### config.mk
export PLATFORM = asap7
export DESIGN_NAME = seq_detector_moore
export DESIGN_NICKNAME = d
export VERILOG_FILES = /design/src/rtl/seq_det_pkg.sv /design/src/rtl/seq_detector_moore_sat_counter.sv /design/src/rtl/seq_detector_moore.sv
export SDC_FILE = /design/constraint.sdc
export NUM_CORES = 1
export LEC_CHECK = 0
export BUFFER_PORTS_ARGS = -buffer_cell BUFx3_ASAP7_75t_R
export CORE_MARGIN = 1.5
export CORE_UTILIZATION = 56
export CORNER = BC
export CTS_BUF_LIST = BUFx2_ASAP7_75t_R
export DETAILED_ROUTE_END_ITERATION = 12
export PLACE_DENSITY = 0.82
export SYNTH_ARGS = -nofsm -noshare
export SYNTH_HDL_FRONTEND = slang
export SYNTH_SLANG_ARGS = --single-unit
### constraint.sdc
# times in ps, capacitances in fF
create_clock -name clk -period 185 [get_ports clk]
set_input_delay 18.5 -clock clk [delete_from_list [all_inputs] [get_ports clk]]
set_output_delay 18.5 -clock clk [all_outputs]
set_load 1 [all_outputs]
### src/rtl/seq_det_pkg.sv
// ---------------------------------------------------------------------------
// seq_det_pkg
// Shared helpers for the serial pattern detector:
//   - clog2 / state_w : width of the state index for a PAT_W-bit pattern
//   - build_delta     : elaboration-time KMP next-state table, flattened
// The table holds 2*(MAX_PAT_W+1) entries of DELTA_EW bits each. Entry
// (k*2 + b) is the next state when in state S[k] and bit b is accepted.
// ---------------------------------------------------------------------------
package seq_det_pkg;

    localparam int MAX_PAT_W = 32;
    localparam int DELTA_EW  = 8;
    localparam int TBL_W     = 2 * (MAX_PAT_W + 1) * DELTA_EW;

    typedef logic [DELTA_EW-1:0] delta_entry_t;

    function automatic int clog2(input int value);
        int r;
        int v;
        r = 0;
        v = value - 1;
        while (v > 0) begin
            r = r + 1;
            v = v >> 1;
        end
        return r;
    endfunction

    // States S0..S[pat_w] need pat_w+1 codes.
    function automatic int state_w(input int pat_w);
        return clog2(pat_w + 1);
    endfunction

    // delta(k,b) = longest j such that the first j pattern bits equal the
    // last j bits of (first k pattern bits, b). pattern[pat_w-1] is the first
    // bit on the wire; s[idx] below is the idx-th bit of that string.
    function automatic logic [TBL_W-1:0] build_delta(input logic [MAX_PAT_W-1:0] pattern,
                                                     input int pat_w);
        logic [TBL_W-1:0] tbl;
        int               best;
        int               idx;
        logic             ok;
        logic             sb;
        tbl = '0;
        for (int k = 0; k <= pat_w; k++) begin
            for (int b = 0; b < 2; b++) begin
                best = 0;
                for (int j = 1; j <= pat_w; j++) begin
                    if (j <= k + 1) begin
                        ok = 1'b1;
                        for (int m = 0; m < j; m++) begin
                            idx = k + 1 - j + m;
                            sb  = (idx == k) ? b[0] : pattern[pat_w - 1 - idx];
                            if (sb != pattern[pat_w - 1 - m]) begin
                                ok = 1'b0;
                            end
                        end
                        if (ok) begin
                            best = j;
                        end
                    end
                end
                tbl[(k * 2 + b) * DELTA_EW +: DELTA_EW] = best[DELTA_EW-1:0];
            end
        end
        return tbl;
    endfunction

endpackage

### src/rtl/seq_detector_moore_sat_counter.sv
// ---------------------------------------------------------------------------
// sat_counter
// Saturating up-counter with asynchronous reset and synchronous clear.
// Ports:
//   clk   in   rising-edge clock
//   reset in   asynchronous, active-high
//   inc   in   add one unless already at all-ones
//   clr   in   synchronous clear, wins over inc
//   q     out  W-bit count
// ---------------------------------------------------------------------------
module sat_counter #(
    parameter int W = 8
) (
    input  logic         clk,
    input  logic         reset,
    input  logic         inc,
    input  logic         clr,
    output logic [W-1:0] q
);

    localparam logic [W-1:0] MAX_VAL = '1;

    logic [W-1:0] r_q;

    always_ff @(posedge clk or posedge reset) begin
        if (reset) begin
            r_q <= '0;
        end else if (clr) begin
            r_q <= '0;
        end else if (inc && (r_q != MAX_VAL)) begin
            r_q <= r_q + W'(1);
        end
    end

    assign q = r_q;

endmodule

### src/rtl/seq_detector_moore.sv
// ---------------------------------------------------------------------------
// seq_detector_moore
// Moore serial pattern detector. The state index equals the number of
// pattern bits matched so far; transitions come from a KMP table built at
// elaboration, so any PAT_W-bit pattern is handled without hand-written
// states. Outputs are decoded from the registered state only.
// Handshake: in_bit is consumed on a rising edge only when in_valid is high;
// there is no backpressure. clear outranks in_valid and discards in_bit.
// Ports:
//   clk          in   rising-edge clock
//   reset        in   asynchronous, active-high
//   clear        in   synchronous clear of state and match counter
//   in_valid     in   qualifies in_bit
//   in_bit       in   serial data, PATTERN[PAT_W-1] expected first
//   match        out  high while in the full-match state
//   match_count  out  saturating count of full-match entries
//   progress     out  current state index (doubles as FSM debug view)
// ---------------------------------------------------------------------------
module seq_detector_moore
    import seq_det_pkg::*;
#(
    parameter int               PAT_W   = 4,
    parameter logic [PAT_W-1:0] PATTERN = 4'b1011,
    parameter bit               OVERLAP = 1'b1,
    parameter int               CNT_W   = 8
) (
    input  logic                      clk,
    input  logic                      reset,
    input  logic                      clear,
    input  logic                      in_valid,
    input  logic                      in_bit,
    output logic                      match,
    output logic [CNT_W-1:0]          match_count,
    output logic [state_w(PAT_W)-1:0] progress
);

    localparam int                   SW      = state_w(PAT_W);
    localparam int                   NCODES  = 2 ** SW;
    localparam logic [SW-1:0]        FULL    = SW'(PAT_W);
    localparam logic [MAX_PAT_W-1:0] PAT_EXT = MAX_PAT_W'(PATTERN);
    localparam logic [TBL_W-1:0]     DELTA   = build_delta(PAT_EXT, PAT_W);

    logic [SW-1:0] r_state;
    logic [SW-1:0] w_next_state;
    logic [SW-1:0] w_lookup_state;
    logic          w_count_inc;

    // Table covers every code the register can hold; codes above PAT_W map
    // to S0 so the lookup never indexes outside the array.
    logic [SW-1:0] w_delta [0:NCODES-1][0:1];

    for (genvar k = 0; k < NCODES; k++) begin : g_state
        for (genvar b = 0; b < 2; b++) begin : g_bit
            if (k <= PAT_W) begin : g_used
                assign w_delta[k][b] = DELTA[(k * 2 + b) * DELTA_EW +: SW];
            end else begin : g_unused
                assign w_delta[k][b] = '0;
            end
        end
    end

    // State register
    always_ff @(posedge clk or posedge reset) begin
        if (reset) begin
            r_state <= '0;
        end else begin
            r_state <= w_next_state;
        end
    end

    // Next-state logic
    always_comb begin
        // Without overlap a completed match restarts detection as if from S0.
        w_lookup_state = r_state;
        if ((r_state == FULL) && !OVERLAP) begin
            w_lookup_state = '0;
        end

        w_next_state = r_state;
        if (clear) begin
            w_next_state = '0;
        end else if (r_state > FULL) begin
            w_next_state = '0;
        end else if (in_valid) begin
            w_next_state = w_delta[w_lookup_state][in_bit];
        end

        // Only an accepted bit landing in FULL counts; holding FULL while
        // in_valid is low is not a new match.
        w_count_inc = in_valid && !clear && (w_next_state == FULL);
    end

    // Moore output decode
    always_comb begin
        match    = (r_state == FULL);
        progress = r_state;
    end

    sat_counter #(
        .W(CNT_W)
    ) u_match_cnt (
        .clk  (clk),
        .reset(reset),
        .inc  (w_count_inc),
        .clr  (clear),
        .q    (match_count)
    );

endmodule

### asap7_excerpts/config.mk
# Excerpt of asap7/config.mk
# The design's config.mk overrides what is set with ?=.
export DONT_USE_CELLS          = *x1p*_ASAP7* *xp*_ASAP7*
export DONT_USE_CELLS          += SDF* ICG*
export IO_PLACER_H             ?= M4
export IO_PLACER_V             ?= M5
export MIN_ROUTING_LAYER       ?= M2
export MIN_CLK_ROUTING_LAYER   ?= M4
export MAX_ROUTING_LAYER       ?= M7
### asap7_excerpts/tech.lef
# Excerpt of asap7/lef/asap7_tech_1x_201209.lef
LAYER M2
  TYPE ROUTING ;
  DIRECTION HORIZONTAL ;
  WIDTH 0.018 ;
  PITCH 0.045 0.036 ;
END M2
LAYER M3
  TYPE ROUTING ;
  DIRECTION VERTICAL ;
  PITCH 0.036 ;
  WIDTH 0.018 ;
END M3
LAYER M4
  TYPE ROUTING ;
  DIRECTION HORIZONTAL ;
  PITCH 0.048 ;
  WIDTH 0.024 ;
END M4
LAYER M5
  TYPE ROUTING ;
  DIRECTION VERTICAL ;
  PITCH 0.048 ;
  WIDTH 0.024 ;
END M5
LAYER M6
  TYPE ROUTING ;
  DIRECTION HORIZONTAL ;
  PITCH 0.064 ;
  WIDTH 0.032 ;
END M6
LAYER M7
  TYPE ROUTING ;
  DIRECTION VERTICAL ;
  PITCH 0.064 ;
  WIDTH 0.032 ;
  TYPE ROUTING ;
  DIRECTION VERTICAL ;
END M7
# Excerpt of asap7/lef/asap7sc7p5t_28_R_1x_220121a.lef
SITE asap7sc7p5t
  CLASS CORE ;
  SIZE 0.054 BY 0.270 ;
END asap7sc7p5t
### asap7_excerpts/setRC.tcl
# Excerpt of asap7/setRC.tcl
# Resistance in kohm and capacitance in fF, per um of wire. Final timing uses extracted values instead.
set_layer_rc -layer M2 -resistance 4.62311E-02 -capacitance 1.84542E-01
set_layer_rc -layer M3 -resistance 3.63251E-02 -capacitance 1.53955E-01
set_layer_rc -layer M4 -resistance 2.03083E-02 -capacitance 1.89434E-01
set_layer_rc -layer M5 -resistance 1.93005E-02 -capacitance 1.71593E-01
set_layer_rc -layer M6 -resistance 1.18619E-02 -capacitance 1.76146E-01
set_layer_rc -layer M7 -resistance 1.25311E-02 -capacitance 1.47030E-01
set_wire_rc -signal -resistance 3.23151E-02 -capacitance 1.73323E-01
set_wire_rc -clock -resistance 5.13971E-02 -capacitance 1.44549E-01
### asap7_excerpts/cells.lib
/* Parts of the Liberty data used for synthesis and timing (excerpt, values as in the source). It
   holds, for a selection of cell families, the type with the most instances after synthesis (run
   1). It also covers part of the worst setup path after synthesis (run 1). Some of that path's arcs
   have their delay table, with only the index points near the path's slews and loads. Of an arc's
   conditions, only those that set its delay on the path are kept. Further tables are examples, with
   their first few index points only. Units and nominal conditions, the same in each file, are given
   once. Other cells, attributes and tables are omitted. */
/* asap7/lib/NLDM/asap7sc7p5t_INVBUF_RVT_FF_nldm_220122.lib.gz */
library (asap7sc7p5t_INVBUF_RVT_FF_nldm_211120) {
  delay_model : table_lookup;
  capacitive_load_unit (1,ff);
  leakage_power_unit : "1pW";
  time_unit : "1ps";
  voltage_unit : "1V";
  nom_temperature : 0;
  nom_voltage : 0.77;
  operating_conditions (PVT_0P77V_0C) {
    process : 1;
    temperature : 0;
    voltage : 0.77;
  }
  cell (INVx1_ASAP7_75t_R) {
    area : 0.04374;
    leakage_power () {
      value : 32.6162;
    }
    pin (Y) {
      direction : output;
      function : "!A";
    }
    pin (A) {
      direction : input;
      capacitance : 0.683716;
    }
  }
}
/* asap7/lib/NLDM/asap7sc7p5t_OA_RVT_FF_nldm_211120.lib.gz */
library (asap7sc7p5t_OA_RVT_FF_nldm_211120) {
  lu_table_template (delay_template_7x7_x1) {
    variable_1 : input_net_transition;
    variable_2 : total_output_net_capacitance;
  }
  power_lut_template (power_template_7x7_x1) {
    variable_1 : input_transition_time;
    variable_2 : total_output_net_capacitance;
  }
  cell (OA21x2_ASAP7_75t_R) {
    area : 0.10206;
    leakage_power () {
      value : 118.393;
    }
    pin (Y) {
      direction : output;
      function : "(A1 * B) + (A2 * B)";
      timing () {
        related_pin : "B";
        timing_sense : positive_unate;
        timing_type : combinational;
        when : "(A1 * !A2)";
        cell_rise (delay_template_7x7_x1) {
          index_1 ("5, 10, 20");
          index_2 ("1.44, 2.88");
          values ( \
            "16.2206, 18.7715", \
            "17.1387, 19.688", \
            "18.9316, 21.4773" \
          );
        }
      }
      internal_power () {
        related_pin : "B";
        when : "(!A1 * A2)";
        rise_power (power_template_7x7_x1) {
          index_1 ("5, 10, 20");
          index_2 ("1.44, 2.88");
          values ( \
            "0.2211, 0.231332", \
            "0.215092, 0.224645", \
            "0.210249, 0.217085" \
          );
        }
      }
    }
    pin (A1) {
      direction : input;
      capacitance : 0.618357;
    }
    pin (A2) {
      direction : input;
      capacitance : 0.64849;
    }
    pin (B) {
      direction : input;
      capacitance : 0.636321;
    }
  }
  cell (OA31x2_ASAP7_75t_R) {
    area : 0.2187;
    pin (Y) {
      direction : output;
      function : "(A1 * B1) + (A2 * B1) + (A3 * B1)";
      timing () {
        related_pin : "A3";
        timing_sense : positive_unate;
        timing_type : combinational;
        cell_rise (delay_template_7x7_x1) {
          index_1 ("20, 40");
          index_2 ("1.44, 2.88");
          values ( \
            "22.4587, 25.1474", \
            "26.8276, 29.5638" \
          );
        }
      }
    }
    pin (A1) {
      direction : input;
      capacitance : 0.976859;
    }
    pin (A2) {
      direction : input;
      capacitance : 0.981166;
    }
    pin (A3) {
      direction : input;
      capacitance : 1.15869;
    }
    pin (B1) {
      direction : input;
      capacitance : 0.556164;
    }
  }
}
/* asap7/lib/NLDM/asap7sc7p5t_SIMPLE_RVT_FF_nldm_211120.lib.gz */
library (asap7sc7p5t_SIMPLE_RVT_FF_nldm_250407) {
  lu_table_template (delay_template_7x7) {
    variable_1 : input_net_transition;
    variable_2 : total_output_net_capacitance;
  }
  cell (AND3x1_ASAP7_75t_R) {
    area : 0.08748;
    cell_leakage_power : 64.4823;
    leakage_power () {
      value : 64.4823;
    }
    pin (Y) {
      direction : output;
      function : "(A * B * C)";
    }
    pin (A) {
      direction : input;
      capacitance : 0.653322;
    }
    pin (B) {
      direction : input;
      capacitance : 0.612447;
    }
    pin (C) {
      direction : input;
      capacitance : 0.645417;
    }
  }
  cell (NOR2x1_ASAP7_75t_R) {
    area : 0.08748;
    pin (Y) {
      direction : output;
      function : "(!A * !B)";
      timing () {
        related_pin : "A";
        timing_sense : negative_unate;
        timing_type : combinational;
        cell_rise (delay_template_7x7) {
          index_1 ("10, 20, 40, 80");
          index_2 ("2.88, 5.76");
          values ( \
            "13.8263, 21.2394", \
            "16.2116, 23.694", \
            "19.708, 28.227", \
            "24.5239, 34.8944" \
          );
        }
      }
    }
    pin (A) {
      direction : input;
      capacitance : 1.08944;
    }
    pin (B) {
      direction : input;
      capacitance : 1.10419;
    }
  }
  cell (OR4x1_ASAP7_75t_R) {
    area : 0.10206;
    cell_leakage_power : 68.2901;
    leakage_power () {
      value : 68.2901;
    }
    pin (Y) {
      direction : output;
      function : "(A) + (B) + (C) + (D)";
      timing () {
        related_pin : "B";
        timing_sense : positive_unate;
        timing_type : combinational;
        cell_fall (delay_template_7x7) {
          index_1 ("20, 40, 80");
          index_2 ("1.44, 2.88, 5.76");
          values ( \
            "29.6945, 34.3977, 42.3257", \
            "33.656, 38.4304, 46.4657", \
            "39.7957, 44.6894, 52.8877" \
          );
        }
      }
    }
    pin (A) {
      direction : input;
      capacitance : 0.65693;
    }
    pin (B) {
      direction : input;
      capacitance : 0.613645;
    }
    pin (C) {
      direction : input;
      capacitance : 0.612334;
    }
    pin (D) {
      direction : input;
      capacitance : 0.630443;
    }
  }
}
/* asap7/lib/NLDM/asap7sc7p5t_SEQ_RVT_FF_nldm_220123.lib */
library (asap7sc7p5t_SEQ_RVT_FF_nldm_220123) {
  lu_table_template (delay_template_7x7) {
    variable_1 : input_net_transition;
    variable_2 : total_output_net_capacitance;
  }
  power_lut_template (passive_power_template_7x1) {
    variable_1 : input_transition_time;
  }
  cell (DFFASRHQNx1_ASAP7_75t_R) {
    area : 0.37908;
    leakage_power () {
      value : 190.671;
    }
    pin (QN) {
      direction : output;
      function : "IQN";
      timing () {
        related_pin : "CLK";
        timing_sense : non_unate;
        timing_type : rising_edge;
        cell_fall (delay_template_7x7) {
          index_1 ("5, 10");
          index_2 ("1.44, 2.88, 5.76");
          values ( \
            "40.4407, 46.7566, 56.3899", \
            "41.9779, 48.2945, 57.9249" \
          );
        }
      }
    }
    pin (CLK) {
      direction : input;
      capacitance : 0.503152;
      internal_power () {
        when : "(!D * !RESETN * !SETN * !QN)";
        rise_power (passive_power_template_7x1) {
          index_1 ("5, 10, 20");
          values ( \
            "0.3345, 0.32966, 0.324972" \
          );
        }
      }
    }
    pin (D) {
      direction : input;
      capacitance : 0.623429;
    }
    pin (RESETN) {
      direction : input;
      capacitance : 0.802909;
    }
    pin (SETN) {
      direction : input;
      capacitance : 1.16446;
    }
    ff (IQN,IQNN) {
      clear : "!SETN";
      clocked_on : "CLK";
      next_state : "!D";
      preset : "!RESETN";
    }
  }
}
# ---- Word level (Yosys, flattened, before mapping)
# Memory sizes are Yosys's and may differ from the RTL's.
# Cells that the tools add are included.
dict set report word_totals {
  regBits 11
  mem_bits_ro 48
  output_inout_bits 12
  memories 1
}
dict set report classes {
  n_addsub 1
  n_lt_le_gt_ge 3
  eq_ne 3
  muxes 10
  n_bitwise 2
  reduce_logical 5
}
# memory depth word_bits read_ports rd_ports_with_merged_regs wr line_no
set memory_table {}
lappend memory_table {{(no name shown)} 8 6 1 0 0 seq_detector_moore.sv:85} ;# w_next_state = w_delta[w_lookup_state][in_bit];
# cell n
set op_table {}
lappend op_table {{two-way mux 3 bit} 6}
lappend op_table {{two-way mux 8 bit} 2}
lappend op_table {{two-way mux 6 bit} 2}
lappend op_table {{adder 8 x 1 -> 8 bit, second input constant} 1}
lappend op_table {{!= test 8 bit, second input constant} 1}
lappend op_table {{equality test 3 bit, second input constant} 2}
lappend op_table {{>= comparator 4 bit, second input constant} 1}
lappend op_table {{inverter 3 -> 4 bit} 1}
lappend op_table {{> comparator 3 bit, second input constant} 1}
lappend op_table {{logical AND 1 bit} 3}
lappend op_table {{>= comparator 2 bit, second input constant} 1}
lappend op_table {{inverter 1 -> 2 bit} 1}
lappend op_table {{nonzero test 2 bit} 1}
lappend op_table {{zero test 1 bit} 1}

# ---- Logic depth before layout (Yosys ltp)
# Gate-level depths: netlist (run 1).
dict set report depth {
  ltp_word 15
  mapped_depth 5
  ltp_nobuf 4
}

# ---- Hierarchy
# Synthesis (run 1) repeated with hierarchy kept, for this count alone.
dict set report hier_totals {
  cells_unflattened 76
  hier_area_um2 9.812
}
# mod n_inst cells_per_inst area_each_um2 seq_area_each_um2
set by_module_without_submodules {}
lappend by_module_without_submodules {sat_counter 1 46 6.255 3.033}
lappend by_module_without_submodules {seq_detector_moore 1 30 3.558 1.137}

# ---- Worst setup path before layout (run 1)
# No wires, ideal clock.
dict set report synth_path {
  path_kind {register -> register}
  from {register u_match_cnt.r_q[1], in the netlist u_match_cnt.q[1]}
  to {register u_match_cnt.r_q[2], in the netlist u_match_cnt.q[2]}
  setup_time_ps 14.7
  t_arrival_ps 152.7
  slack_ps 17.7
  path_stages_with_launch 5
  synth_period_minus_slack_ps 167.3
  path_cell_list {DFFASRHQNx1 -> OR4x1 -> NOR2x1 -> OA31x2 -> OA21x2}
}
dict set report synth_between {
  elab_chain_cells 3
  elab_cells_between_ends 6
  cone_classes {add/sub: 1; eq/ne: 1; mux: 2; reduce/logical: 2}
}
# item line_no
set synth_rtl {}
lappend synth_rtl {{start: declaration} seq_detector_moore_sat_counter.sv:23} ;# logic [W-1:0] r_q;
lappend synth_rtl {{start signal: assignment} seq_detector_moore_sat_counter.sv:31} ;# r_q <= r_q + W'(1);
lappend synth_rtl {{adder 8 x 1 -> 8 bit / != test 8 bit (equally long branches)} {seq_detector_moore_sat_counter.sv:31, seq_detector_moore_sat_counter.sv:30}}
lappend synth_rtl {{two-way mux 8 bit / logical AND 1 bit (equally long branches)} seq_detector_moore_sat_counter.sv:30} ;# end else if (inc && (r_q != MAX_VAL)) begin
lappend synth_rtl {{two-way mux 8 bit / nonzero test 2 bit (equally long branches)} -}
# Parallel ways exist; a longest one is shown, timed or not. The select of a mux whose other input is x is not followed.
# A chain may end at the register's enable or synchronous reset.

# ---- Worst setup path in the final report (run 1)
dict set report layout_path {
  from {register r_state[2], in the netlist progress[2]}
  to {register u_match_cnt.r_q[1], in the netlist u_match_cnt.q[1]}
}
dict set report layout_between {
  elab_chain_cells 14
  elab_cells_between_ends 15
  cone_classes {order compare: 1; eq/ne: 1; mux: 8; bitwise: 1; reduce/logical: 3; memory: 1}
}
# item line_no
set layout_rtl {}
lappend layout_rtl {{start: declaration} seq_detector_moore.sv:43} ;# logic [SW-1:0] r_state;
lappend layout_rtl {{start signal: assignment} seq_detector_moore.sv:67} ;# r_state <= w_next_state;
lappend layout_rtl {{inverter 3 -> 4 bit (implied by the code)} seq_detector_moore.sv:85}
lappend layout_rtl {{memory (8 x 6 bit)} -}
lappend layout_rtl {{two-way mux 6 bit (implied by the code) (2 in series)} seq_detector_moore.sv:85}
lappend layout_rtl {{two-way mux 3 bit (implied by the code) (3 in series)} seq_detector_moore.sv:85}
lappend layout_rtl {{two-way mux 3 bit} seq_detector_moore.sv:84} ;# end else if (in_valid) begin
lappend layout_rtl {{two-way mux 3 bit (*)} seq_detector_moore.sv:82} ;# end else if (r_state > FULL) begin
lappend layout_rtl {{two-way mux 3 bit (*)} seq_detector_moore.sv:80} ;# if (clear) begin
lappend layout_rtl {{equality test 3 bit (*)} seq_detector_moore.sv:90} ;# w_count_inc = in_valid && !clear && (w_next_state == FULL);
lappend layout_rtl {{logical AND 1 bit (*)} seq_detector_moore.sv:90}
lappend layout_rtl {{logical AND 1 bit (*)} seq_detector_moore_sat_counter.sv:30}
lappend layout_rtl {{nonzero test 2 bit (no source line) (*)} -}
# Mark *: on every way between the ends. The rest lies on a longest branch, timed or not. The select of a mux whose other input is x is not followed.

# ---- Use of the excerpt's cells after synthesis (run 1)
# lib_cell n area_um2
set synth_cell_usage {}
lappend synth_cell_usage {INVx1 13 0.569}
lappend synth_cell_usage {DFFASRHQNx1 11 4.170}
lappend synth_cell_usage {OA21x2 7 0.714}
lappend synth_cell_usage {AND3x1 7 0.612}
lappend synth_cell_usage {OR4x1 6 0.612}
lappend synth_cell_usage {NOR2x1 6 0.525}
lappend synth_cell_usage {OA31x2 1 0.219}
lappend synth_cell_usage {{types not in the excerpt (18)} 32 3.499}
lappend synth_cell_usage {total 83 10.920}

# ---- Slew, load and delay along the worst setup path after synthesis (run 1)
# No wires, ideal clock.
dict set report synth_launch {
  path_kind {register -> register}
  launch_clock_arrival_ps 0.0
}
# lib_cell arc edges input_slew_ps load_fF arc_delay_ps out_arrival_ps
set synth_path_arcs {}
lappend synth_path_arcs {DFFASRHQNx1 {CLK to QN} {rise to fall} 0.0 4.91 52.0 52.0}
lappend synth_path_arcs {OR4x1 {B to Y} {fall to fall} 36.4 4.18 41.3 93.3}
lappend synth_path_arcs {NOR2x1 {A to Y} {fall to rise} 27.2 4.20 21.1 114.4}
lappend synth_path_arcs {OA31x2 {A3 to Y} {rise to rise} 29.6 0.64 23.0 137.4}
lappend synth_path_arcs {OA21x2 {B to Y} {rise to rise} 7.5 0.62 15.2 152.7}
dict set report synth_path_end {
  t_arrival_ps 152.7
  t_required_ps 170.3
  slack_ps 17.7
}

==> Implementation_results.wiki, run 1 <==
{| class="wikitable"
! Metric !! Value
|-
| GPL Wtd Cong || 0.5527
|-
| Initial Utilization || 61.64%
|-
| Outcome || finished clean
|-
| Highest net fanout along the worst path || 7
|-
| Total wirelength of the detailed-routed design || 226 um
|-
| Largest net degree at the start of global routing || 12
|-
| Post-placement worst setup slack || 14.63 ps
|-
| # Post-CTS Setup Buffers || 0
|-
| Reg2reg path depth || 4
|-
| Reg-to-reg startpoint || progress[2]
|-
| Number of rows in the core area || 15
|-
| Footprint of the multi-input gates || 5.759 um2
|-
| TritonCTS clock tree || built
|-
| DR WL/cell || 1.537 um
|-
| Core footprint || 17.71 um2
|-
| Relative slew slack || 79.23%
|-
| Critical path launch point || progress[2]
|-
| Final slew viol count || 0
|-
| Yosys cell types || 25
|-
| Most common cell after layout, fill and taps aside || BUFx3_ASAP7_75t_R
|-
| Maximum clock frequency || 5773 MHz
|-
| Non-filler instance count after layout || 147
|-
| Die Y-Extent || 7.415 um
|-
| Aggregate global-route resource usage || 5.151%
|-
| Sequential area share after synthesis || 38.18%
|-
| Max-cap violation count || 0
|-
| Reg-to-reg setup timing slack || 12 ps
|-
| Area growth syn-to-layout || 30.58%
|-
| Hold Violations, Final || 0
|-
| Detailed Place HPWL || 179.8 um
|-
| Synthesized flop and latch total || 11
|-
| R2R Path End || u_match_cnt.q[1]
|-
| Worst skew pair latency || 30 ps
|-
| Clock buffer count from CTS || 3
|-
| H-tree levels || 1
|-
| Filler cell count in the final layout || 99
|-
| Mapped Avg Cell Area || 0.1316 um2
|-
| PwrDens || 9098 nW/um2
|-
| Sequential standard cell area || 4.170 um2
|-
| Ratio of final minimum period to clock period || 93.63%
|-
| Class of the tightest hold or removal check || in -> reg
|-
| Number of port buffers || 16
|-
| Hold Path Cell Cnt || 3
|-
| First-pass iteration count of the detailed router || 2
|-
| Total number of vias || 938
|-
| Fin Setup TNS || 0 ps
|-
| Wire length of the first global-routing pass || 381 um
|-
| CP Capture Point || u_match_cnt.q[1]
|-
| Register clock-pin slew on the reported worst setup and hold paths || 17 ps
|-
| Final layout net count || 123
|-
| Total congestion overflow after global routing || 0
|-
| Commonest cells after routing, fill and taps aside || BUFx3_ASAP7_75t_R (21), INVx1_ASAP7_75t_R (13), DFFASRHQNx1_ASAP7_75t_R (11), TIEHIx1_ASAP7_75t_R (11)
|-
| Via count of the first global-routing pass || 855
|-
| Buffer depth of the longest clock path || 2
|-
| Worst Setup Start Kind || register
|-
| Die outline area || 54.98 um2
|-
| Clock Sink Count || 11
|-
| Ant diodes || 0
|-
| Placed instance count || 142
|-
| Clock skew after layout || 2.098 ps
|-
| Cells after synthesis || 83
|-
| Time the final worst path needs with I/O delays and setup || 173.2 ps
|-
| Width of the die || 7.415 um
|-
| Worst EP required || 212 ps
|-
| Final worst hold slack || 11.10 ps
|-
| Unrepaired setup endpoints after global routing || false
|-
| Detailed router's first-iteration violation count || 15
|-
| Synth Warn # || 1
|-
| Transition time at the pin with the least slew margin || 66.48 ps
|-
| Vias/cell || 6.381
|-
| Final critical-path setup slack || 11.79 ps
|-
| Final count of negative-setup-slack endpoints || 0
|-
| Fraction of layout cells with a size suffix above 1 || 40.17%
|-
| Top Ports || 17
|-
| VDD IR-drop max || 3920 uV
|-
| DRC violation count after routing || 0
|-
| Data arrival time at the worst-slack endpoint || 201 ps
|-
| Endpoint class of the critical path || register
|-
| Synth Cell Area || 10.92 um2
|-
| Clock Tree Root || BUFx2_ASAP7_75t_R
|-
| Leak Pwr || 7.706 nW
|-
| Post-route antenna net violation count || 0
|-
| Critical Setup Path Class || reg -> reg
|}
-- critical path, stage by stage (launching register included) --
cell and delay (ps):
DFFASRHQNx1_ASAP7_75t_R 65, INVx5_ASAP7_75t_R 9, OR5x1_ASAP7_75t_R 44, OR4x1_ASAP7_75t_R 32, AO21x2_ASAP7_75t_R 19
-- area by class of cell --
cell class	count	share of cell area [%]
repair buffers	22	13.39
well taps	30	6.135
clock inverters	1	0.4090
tie cells	11	3.374
flip-flops and latches	11	29.24
inverters	16	5.521
clock buffers	3	1.534
multi-input cells	53	40.39
-- flip-flops by register name (all words and copies together), names as in the netlist --
register and count:
u_match_cnt.q 8, progress 3
-- worst min path at each step --
| stage | startpoint | end | slack, ps |
|---|---|---|---|
| after global routing | clear | u_match_cnt.q[4] | 10 |
| after CTS | reset | u_match_cnt.q[1] | 0.01 |
| after global placement | reset | progress[1] | 33 |
| after floorplan | reset | progress[0] | 18 |
| after detailed placement | reset | progress[1] | 33 |
| final | clear | u_match_cnt.q[4] | 11 |
-- stage by stage --
stage	total power, mW	util, %	instance area [um2]
2_1_floorplan	0.06766	-	11.36
3_3_place_gp	0.07412	78.52	13.91
3_5_place_dp	0.07417	78.52	13.91
4_1_cts	0.1296	80.08	14.19
5_1_grt	0.1341	80.49	14.26
6_report	0.1297	80.49	14.26
-- power breakdown --
group | switching [mW] | total, mW | internal (mW)
logic | 0.0127 | 0.0216 | 0.00883
clock network | 0.0329 | 0.0565 | 0.0235
registers | 0.00137 | 0.0517 | 0.0503
-- per-layer routing --
layer / routed length [um] / global-route usage (%)
M2: 81 / 10.44
M3: 111 / 10.18
M4: 23 / 2.263
M5: 9 / 2.224
M6: 0 / 0
M7: 0 / 0
-- synth_stat cells --
library cell              n  share of area, %
INVx1_ASAP7_75t_R        13               5.2
DFFASRHQNx1_ASAP7_75t_R  11                38
AND3x1_ASAP7_75t_R        7               5.6
OA21x2_ASAP7_75t_R        7               6.5
AND5x1_ASAP7_75t_R        6               6.4
NOR2x1_ASAP7_75t_R        6               4.8
OR4x1_ASAP7_75t_R         6               5.6
AO21x1_ASAP7_75t_R        3               2.4
OA211x2_ASAP7_75t_R       3               3.2
OR3x1_ASAP7_75t_R         3               2.4
AND4x1_ASAP7_75t_R        2               1.9
AO21x2_ASAP7_75t_R        2               1.9
INVx2_ASAP7_75t_R         2               1.1
AND2x2_ASAP7_75t_R        1              0.80
AND4x2_ASAP7_75t_R        1               1.1
AND5x2_ASAP7_75t_R        1               2.7
AO31x2_ASAP7_75t_R        1               2.1
BUFx2_ASAP7_75t_R         1              0.67
BUFx3_ASAP7_75t_R         1              0.80
INVx5_ASAP7_75t_R         1              0.93
NOR3x1_ASAP7_75t_R        1               1.5
OA31x2_ASAP7_75t_R        1               2.0
OR2x2_ASAP7_75t_R         1              0.80
OR5x1_ASAP7_75t_R         1               1.1
TIEHIx1_ASAP7_75t_R       1              0.40
-- logic make-up (layout without fill, tap and decap cells) --
group	count (synthesis)	count (layout)	synth area share [%]
other cells	1	11	0.4005
compound gates	17	17	18.16
flops	11	11	38.18
buf+inv	18	42	8.678
simple gates	36	36	34.58
-- what timing repair did --
action                    4_1_cts  5_1_grt
resized for setup               0        0
hold endpoints to repair        0        7
hold buffers                    0        1
No activity file was read; power rests on OpenSTA's default activity.
==> run 2: changes to the inputs <==
- ABC_AREA: default -> 1
- CORE_UTILIZATION: 56 -> 57
==> run 2 against run 1 <==
Via count fell by 5.7%. Global-route usage is 0.24 points lower. Clock power grew 3.5%. Count of clock-buffer cells in the layout rose by 1. Die area is 8.0% higher. Final area up 13%. Critical path type unchanged. Critical endpoint is now u_match_cnt.q[0].
==> Implementation_results.wiki, run 2 <==
{| class="wikitable"
! Metric !! Value
|-
| Sequential cell fraction of total power || 38.3%
|-
| Filler cell count in the final layout || 113
|-
| First-pass iteration count of the detailed router || 2
|-
| Buffer depth of the longest clock path || 2
|-
| Synthesized flop and latch total || 11
|-
| M4 WL post-DR || 23 um
|-
| Final worst hold slack || 7.567 ps
|-
| Master of the slowest instance on the critical path || DFFASRHQNx1_ASAP7_75t_R
|-
| Clock skew after layout || 1.645 ps
|-
| Reg-to-reg startpoint || progress[2]
|-
| DRC violation count after routing || 0
|-
| Switching share of total power || 35.34%
|-
| Width of the die || 7.706 um
|-
| PwrDens || 8934 nW/um2
|-
| Final slew viol count || 0
|-
| TritonCTS clock tree || built
|-
| Worst Setup Start Kind || register
|-
| Total wirelength of the detailed-routed design || 214 um
|-
| Highest net fanout along the worst path || 7
|-
| DR WL/cell || 1.321 um
|-
| Register clock-pin slew on the reported worst setup and hold paths || 15 ps
|-
| Fraction of layout cells with a size suffix above 1 || 36.92%
|-
| Number of port buffers || 16
|-
| Synth Warn # || 1
|-
| Synth Cell Area || 12.63 um2
|-
| VDD IR-drop max || 3880 uV
|-
| Cell taking the most area after synthesis || DFFASRHQNx1_ASAP7_75t_R
|-
| Critical Path, Cell by Cell || BUFx3, NAND3x1, OAI21x1, NAND3x1, OAI21x1, NAND2x1, NAND2x1
|-
| Relative contribution of the clock network to total power || 40.7%
|-
| Relative slew slack || 78.65%
|-
| Most used flip-flop cell after synthesis || DFFASRHQNx1_ASAP7_75t_R
|-
| Outcome || finished clean
|-
| Detailed Place HPWL || 179.5 um
|-
| Top Ports || 17
|-
| Time the final worst path needs with I/O delays and setup || 180.0 ps
|-
| Non-filler instance count after layout || 162
|-
| Class of the tightest hold or removal check || in -> reg
|-
| Commonest cells after routing, fill and taps aside || BUFx3_ASAP7_75t_R (24), INVx1_ASAP7_75t_R (15), NAND2x1_ASAP7_75t_R (14)
|-
| Endpoint class of the critical path || register
|-
| Largest stage delay on the critical path || 61 ps
|-
| H-tree levels || 1
|-
| Switching power of the nets || 0.05081 mW
|-
| Share of Yosys cell area claimed by the top area cell type || 33.03%
|-
| Critical path launch point || progress[2]
|-
| Yosys cell types || 24
|-
| Most common cell after layout, fill and taps aside || BUFx3_ASAP7_75t_R
|-
| Via count of the first global-routing pass || 867
|-
| Clock buffer count from CTS || 3
|-
| Initial Utilization || 62.93%
|-
| Data arrival time at the worst-slack endpoint || 196 ps
|-
| Cell with the most instances after synthesis || INVx1_ASAP7_75t_R
|-
| Critical Setup Path Class || reg -> reg
|-
| Area growth syn-to-layout || 27.49%
|-
| Core footprint || 20.06 um2
|-
| Vias/cell || 5.463
|-
| Sequential area share after synthesis || 33.03%
|-
| Max-cap violation count || 0
|-
| Maximum clock frequency || 5557 MHz
|-
| Detailed router's first-iteration violation count || 29
|-
| Largest net degree at the start of global routing || 12
|-
| Hold path start || clear
|-
| Unrepaired setup endpoints after global routing || false
|-
| Worst EP required || 201 ps
|-
| Total number of vias || 885
|-
| Top cells by count, synth || INVx1_ASAP7_75t_R (15), NAND2x1_ASAP7_75t_R (14), DFFASRHQNx1_ASAP7_75t_R (11), NOR2x1_ASAP7_75t_R (9), OAI21x1_ASAP7_75t_R (7)
|-
| Area contributors post-synth || DFFASRHQNx1_ASAP7_75t_R (33%), NAND2x1_ASAP7_75t_R (9.7%), NAND3x1_ASAP7_75t_R (7.6%), OAI21x1_ASAP7_75t_R (6.5%), NOR2x1_ASAP7_75t_R (6.2%)
|-
| Mapped Avg Cell Area || 0.1343 um2
|-
| Post-route antenna net violation count || 0
|-
| Clock Tree Root || BUFx2_ASAP7_75t_R
|-
| Die Y-Extent || 7.706 um
|-
| Worst skew pair latency || 30 ps
|-
| Die outline area || 59.38 um2
|-
| Hold Violations, Final || 0
|-
| Ratio of final minimum period to clock period || 97.27%
|-
| M2 wire length || 82 um
|-
| Relative contribution of combinational cells to total power || 21.0%
|-
| Clock Sink Count || 11
|-
| M3 Routed Length || 98 um
|-
| Number of rows in the core area || 16
|-
| Aggregate global-route resource usage || 4.913%
|-
| Placed instance count || 156
|-
| Leak Pwr || 8.766 nW
|-
| Cells after synthesis || 94
|-
| Flip-flop count of the largest register after layout || 8
|-
| # Post-CTS Setup Buffers || 0
|-
| Internal Dissipation || 0.09297 mW
|-
| Fin Setup TNS || 0 ps
|-
| Ant diodes || 0
|-
| Wire length of the first global-routing pass || 375 um
|-
| Async set-or-reset flop fraction in the synthesized netlist || 100.0%
|-
| GPL Wtd Cong || 0.4971
|-
| Final layout net count || 136
|-
| Total congestion overflow after global routing || 0
|-
| Final count of negative-setup-slack endpoints || 0
|-
| Transition time at the pin with the least slew margin || 68.33 ps
|}
==> run 2: layer usage <==
layer  GRT usage, %  up-vias  share of wire (%)
M3            9.226       46                 46
M4            1.959       11                 11
M6                0        0                  0
M1                -      345                  -
M2            10.77      483                 38
M7                0        -                  0
M5            2.063        0                4.2
==> run 2: cells by family (layout without fill, tap and decap cells) <==
family | after synthesis | count (layout) | synth area share (%)
flops | 11 | 11 | 33.03
compound gates | 16 | 16 | 14.32
simple gates | 40 | 40 | 36.84
other cells | 1 | 11 | 0.3464
buf+inv | 22 | 48 | 10.39
xor+xnor | 4 | 4 | 5.081
==> run 2: layout make-up <==
cell class | instances | area (um2) | area share, %
clock buffers | 4 | 0.2916 | 1.812
inverters | 18 | 0.8748 | 5.435
multi-input cells | 60 | 7.100 | 44.11
flip-flops and latches | 11 | 4.170 | 25.91
repair buffers | 26 | 2.245 | 13.95
well taps | 32 | 0.9331 | 5.797
tie cells | 11 | 0.4811 | 2.989
==> run 2: through the flow <==
step	area, um2	setup WS (ps)	util, %	power [mW]
6_report	16.10	5.049	80.23	0.1438
5_1_grt	16.10	0.8647	80.23	0.1509
4_1_cts	16.02	5.619	79.87	0.1448
3_5_place_dp	15.66	8.631	78.05	0.08569
3_3_place_gp	15.66	11.06	78.05	0.08545
2_1_floorplan	13.06	12.33	-	0.07961
==> run 2: what timing repair did <==
item / CTS / global route
endpoints found under the hold margin: 1 / 3
hold buffers: 1 / 1
gates resized for setup: 0 / 0
==> run 2: power groups by stage <==
stage	clock (mW)	sequential, mW	combinational, mW
2_1_floorplan	0	0.0564	0.0232
3_3_place_gp	0	0.0565	0.0290
3_5_place_dp	0	0.0565	0.0292
4_1_cts	0.0600	0.0551	0.0297
5_1_grt	0.0642	0.0551	0.0316
6_report	0.0585	0.0551	0.0301
==> run 2: worst max-delay path: cells and delay by family, from the launching register on <==
kind,cells,cell delay (ps)
buffers and inverters,1,22
AOI/OAI and AO/OA,2,41
DFF,1,61
and+or+nand+nor,4,41
==> run 2: final timing paths <==
check,slack (ps),cells past startpoint,end
hold reg to reg,45,1,u_match_cnt.q[7]
setup reg to reg,5,7,u_match_cnt.q[0]
max in group asynchronous,158,3,progress[1]
setup / recovery,5,7,u_match_cnt.q[0]
min in group asynchronous,13,3,progress[2]
hold / removal,8,3,u_match_cnt.q[7]
==> run 3: changes to the inputs <==
- clock period: 185 -> 180 ps (I/O delays scaled with it)
==> run 3 against run 2 <==
The flow now finishes with violations (setup timing). Count of clock-buffer cells in the layout stayed put. Largest cell class unchanged. Register-to-register slack worse by 5 ps. Fmax hardly changed. Sequential power is 3% higher.
==> Implementation_results.wiki, run 3 (synthesis results as in run 2) <==
{| class="wikitable"
! Metric !! Value
|-
| Master of the slowest instance on the critical path || DFFASRHQNx1_ASAP7_75t_R
|-
| Top Ports || 17
|-
| TritonCTS clock tree || built
|-
| Total number of vias || 876
|-
| Ant diodes || 0
|-
| Data arrival time at the worst-slack endpoint || 197 ps
|-
| Outcome || complete, but fails checks
|-
| Vias/cell || 5.341
|-
| Clock Tree Root || BUFx2_ASAP7_75t_R
|-
| Switching power of the nets || 0.05380 mW
|-
| Largest net degree at the start of global routing || 12
|-
| Most common cell after layout, fill and taps aside || BUFx3_ASAP7_75t_R
|-
| Number of rows in the core area || 16
|-
| DRC violation count after routing || 0
|-
| Endpoint class of the critical path || register
|-
| Maximum clock frequency || 5554 MHz
|-
| Switching share of total power || 35.65%
|-
| Clock buffer count from CTS || 3
|-
| Final worst hold slack || 7.767 ps
|-
| Relative contribution of combinational cells to total power || 21.9%
|-
| Hold Violations, Final || 0
|-
| Violations in the final reports || setup timing
|-
| Highest net fanout along the worst path || 5
|-
| Internal Dissipation || 0.09708 mW
|-
| Most common cell on crit path || OAI21x1_ASAP7_75t_R
|-
| Final slew viol count || 0
|-
| Sequential cell fraction of total power || 37.6%
|-
| Final layout net count || 138
|-
| Class of the tightest hold or removal check || in -> reg
|-
| Area growth syn-to-layout || 29.33%
|-
| Relative slew slack || 78.29%
|-
| Transition time at the pin with the least slew margin || 69.48 ps
|-
| First-pass iteration count of the detailed router || 2
|-
| Detailed router's first-iteration violation count || 7
|-
| Post-route antenna net violation count || 0
|-
| Worst skew pair latency || 30 ps
|-
| Flip-flop count of the largest register after layout || 8
|-
| Unrepaired setup endpoints after global routing || true
|-
| DR WL/cell || 1.366 um
|-
| VDD IR-drop max || 4105 uV
|-
| Ratio of final minimum period to clock period || 100.0%
|-
| Non-filler instance count after layout || 164
|-
| Cts repair resizes || 0
|-
| H-tree levels || 1
|-
| Time the final worst path needs with I/O delays and setup || 180.1 ps
|-
| Core footprint || 20.06 um2
|-
| Placed instance count || 156
|-
| Leak Pwr || 9.016 nW
|-
| Clock Sink Count || 11
|-
| Post-placement worst setup slack || 5.005 ps
|-
| Post-DP Area || 15.66 um2
|-
| Critical Path, Cell by Cell || NOR2x1, INVx1, OAI21x1, NAND3x1, OAI21x1, BUFx6f, OAI21x1
|-
| Wire length of the first global-routing pass || 366 um
|-
| Max-cap violation count || 0
|-
| Clock skew after layout || 1.519 ps
|-
| Largest stage delay on the critical path || 61 ps
|-
| Via count of the first global-routing pass || 861
|-
| Worst EP required || 197 ps
|-
| Final design area excluding fillers || 16.33 um2
|-
| Commonest cells after routing, fill and taps aside || BUFx3_ASAP7_75t_R (25), INVx1_ASAP7_75t_R (15), NAND2x1_ASAP7_75t_R (14)
|-
| Critical Setup Path Class || reg -> reg
|-
| Total congestion overflow after global routing || 0
|-
| Final critical-path setup slack || -0.05136 ps
|-
| Total wirelength of the detailed-routed design || 224 um
|-
| Detailed Place HPWL || 178.2 um
|-
| Post-layout total power || 0.1509 mW
|-
| Initial Utilization || 62.93%
|-
| Die Y-Extent || 7.706 um
|-
| Register clock-pin slew on the reported worst setup and hold paths || 15 ps
|-
| PwrDens || 9240 nW/um2
|-
| Width of the die || 7.706 um
|-
| Die outline area || 59.38 um2
|-
| Buffer depth of the longest clock path || 2
|-
| Final count of negative-setup-slack endpoints || 1
|-
| Worst Setup Start Kind || register
|-
| Fraction of layout cells with a size suffix above 1 || 37.88%
|-
| Aggregate global-route resource usage || 4.885%
|-
| Number of port buffers || 16
|-
| Relative contribution of the clock network to total power || 40.5%
|-
| GPL Wtd Cong || 0.4982
|}
[run 3: cell types whose count changed in the layout (fill, tap and decap cells not counted)]
cell                change
BUFx6f_ASAP7_75t_R      +1
BUFx3_ASAP7_75t_R       +1
[run 3: path summary, 6_finish.rpt]
check | from | end | slack [ps] | cells after the start
max in group asynchronous | reset | progress[1] | 155 | 3
min in group asynchronous | reset | u_match_cnt.q[7] | 13 | 3
setup reg to reg | progress[2] | u_match_cnt.q[1] | -0.05 | 7
hold / removal | clear | u_match_cnt.q[7] | 8 | 3
hold reg to reg | u_match_cnt.q[7] | u_match_cnt.q[7] | 47 | 1
setup / recovery | progress[2] | u_match_cnt.q[1] | -0.05 | 7
[run 3: final cells by class]
class | instances | area [um2]
clock buffers | 4 | 0.2916
fillers | 103 | 3.732
inverters | 18 | 0.8748
multi-input cells | 60 | 7.100
flip-flops and latches | 11 | 4.170
well taps | 32 | 0.9331
tie cells | 11 | 0.4811
repair buffers | 28 | 2.479
[run 3: per-stage QoR]
step	setup TNS, ps	utilization (%)
6_report	-0.05136	81.40
5_1_grt	-15.70	81.40
4_1_cts	0	79.87
3_5_place_dp	0	78.05
3_3_place_gp	0	78.05
2_1_floorplan	0	-
[run 3: what timing repair did]
action,CTS,global route
setup buffers,0,2
hold buffers,1,1
endpoints found under the hold margin,1,5
setup endpoints to repair,0,3
[run 3: per-layer routing]
layer | vias up | share of wire, % | track usage (%) | wire [um]
M5 | 0 | 3.6 | 2.134 | 8
M3 | 48 | 46 | 8.855 | 104
M4 | 14 | 8.9 | 2.099 | 20
M1 | 349 | - | - | -
M6 | 0 | 0 | 0 | 0
M2 | 465 | 40 | 10.86 | 90
M7 | - | 0 | 0 | 0
[run 3: power by group through the flow]
| stage | Combinational (mW) | Clock (mW) | Sequential [mW] |
|---|---|---|---|
| after CTS | 0.0305 | 0.0621 | 0.0567 |
| after detailed placement | 0.0300 | 0 | 0.0582 |
| after global routing | 0.0346 | 0.0660 | 0.0567 |
| after global placement | 0.0298 | 0 | 0.0581 |
| final | 0.0330 | 0.0612 | 0.0567 |
| after floorplan | 0.0239 | 0 | 0.0579 |
[run 3: worst max-delay path: cells and delay by family (launching register included)]
| family | cells | cell delay, ps |
|---|---|---|
| DFF | 1 | 61 |
| AOI/OAI and AO/OA | 3 | 39 |
| buffers and inverters | 2 | 32 |
| and+or+nand+nor | 2 | 33 |
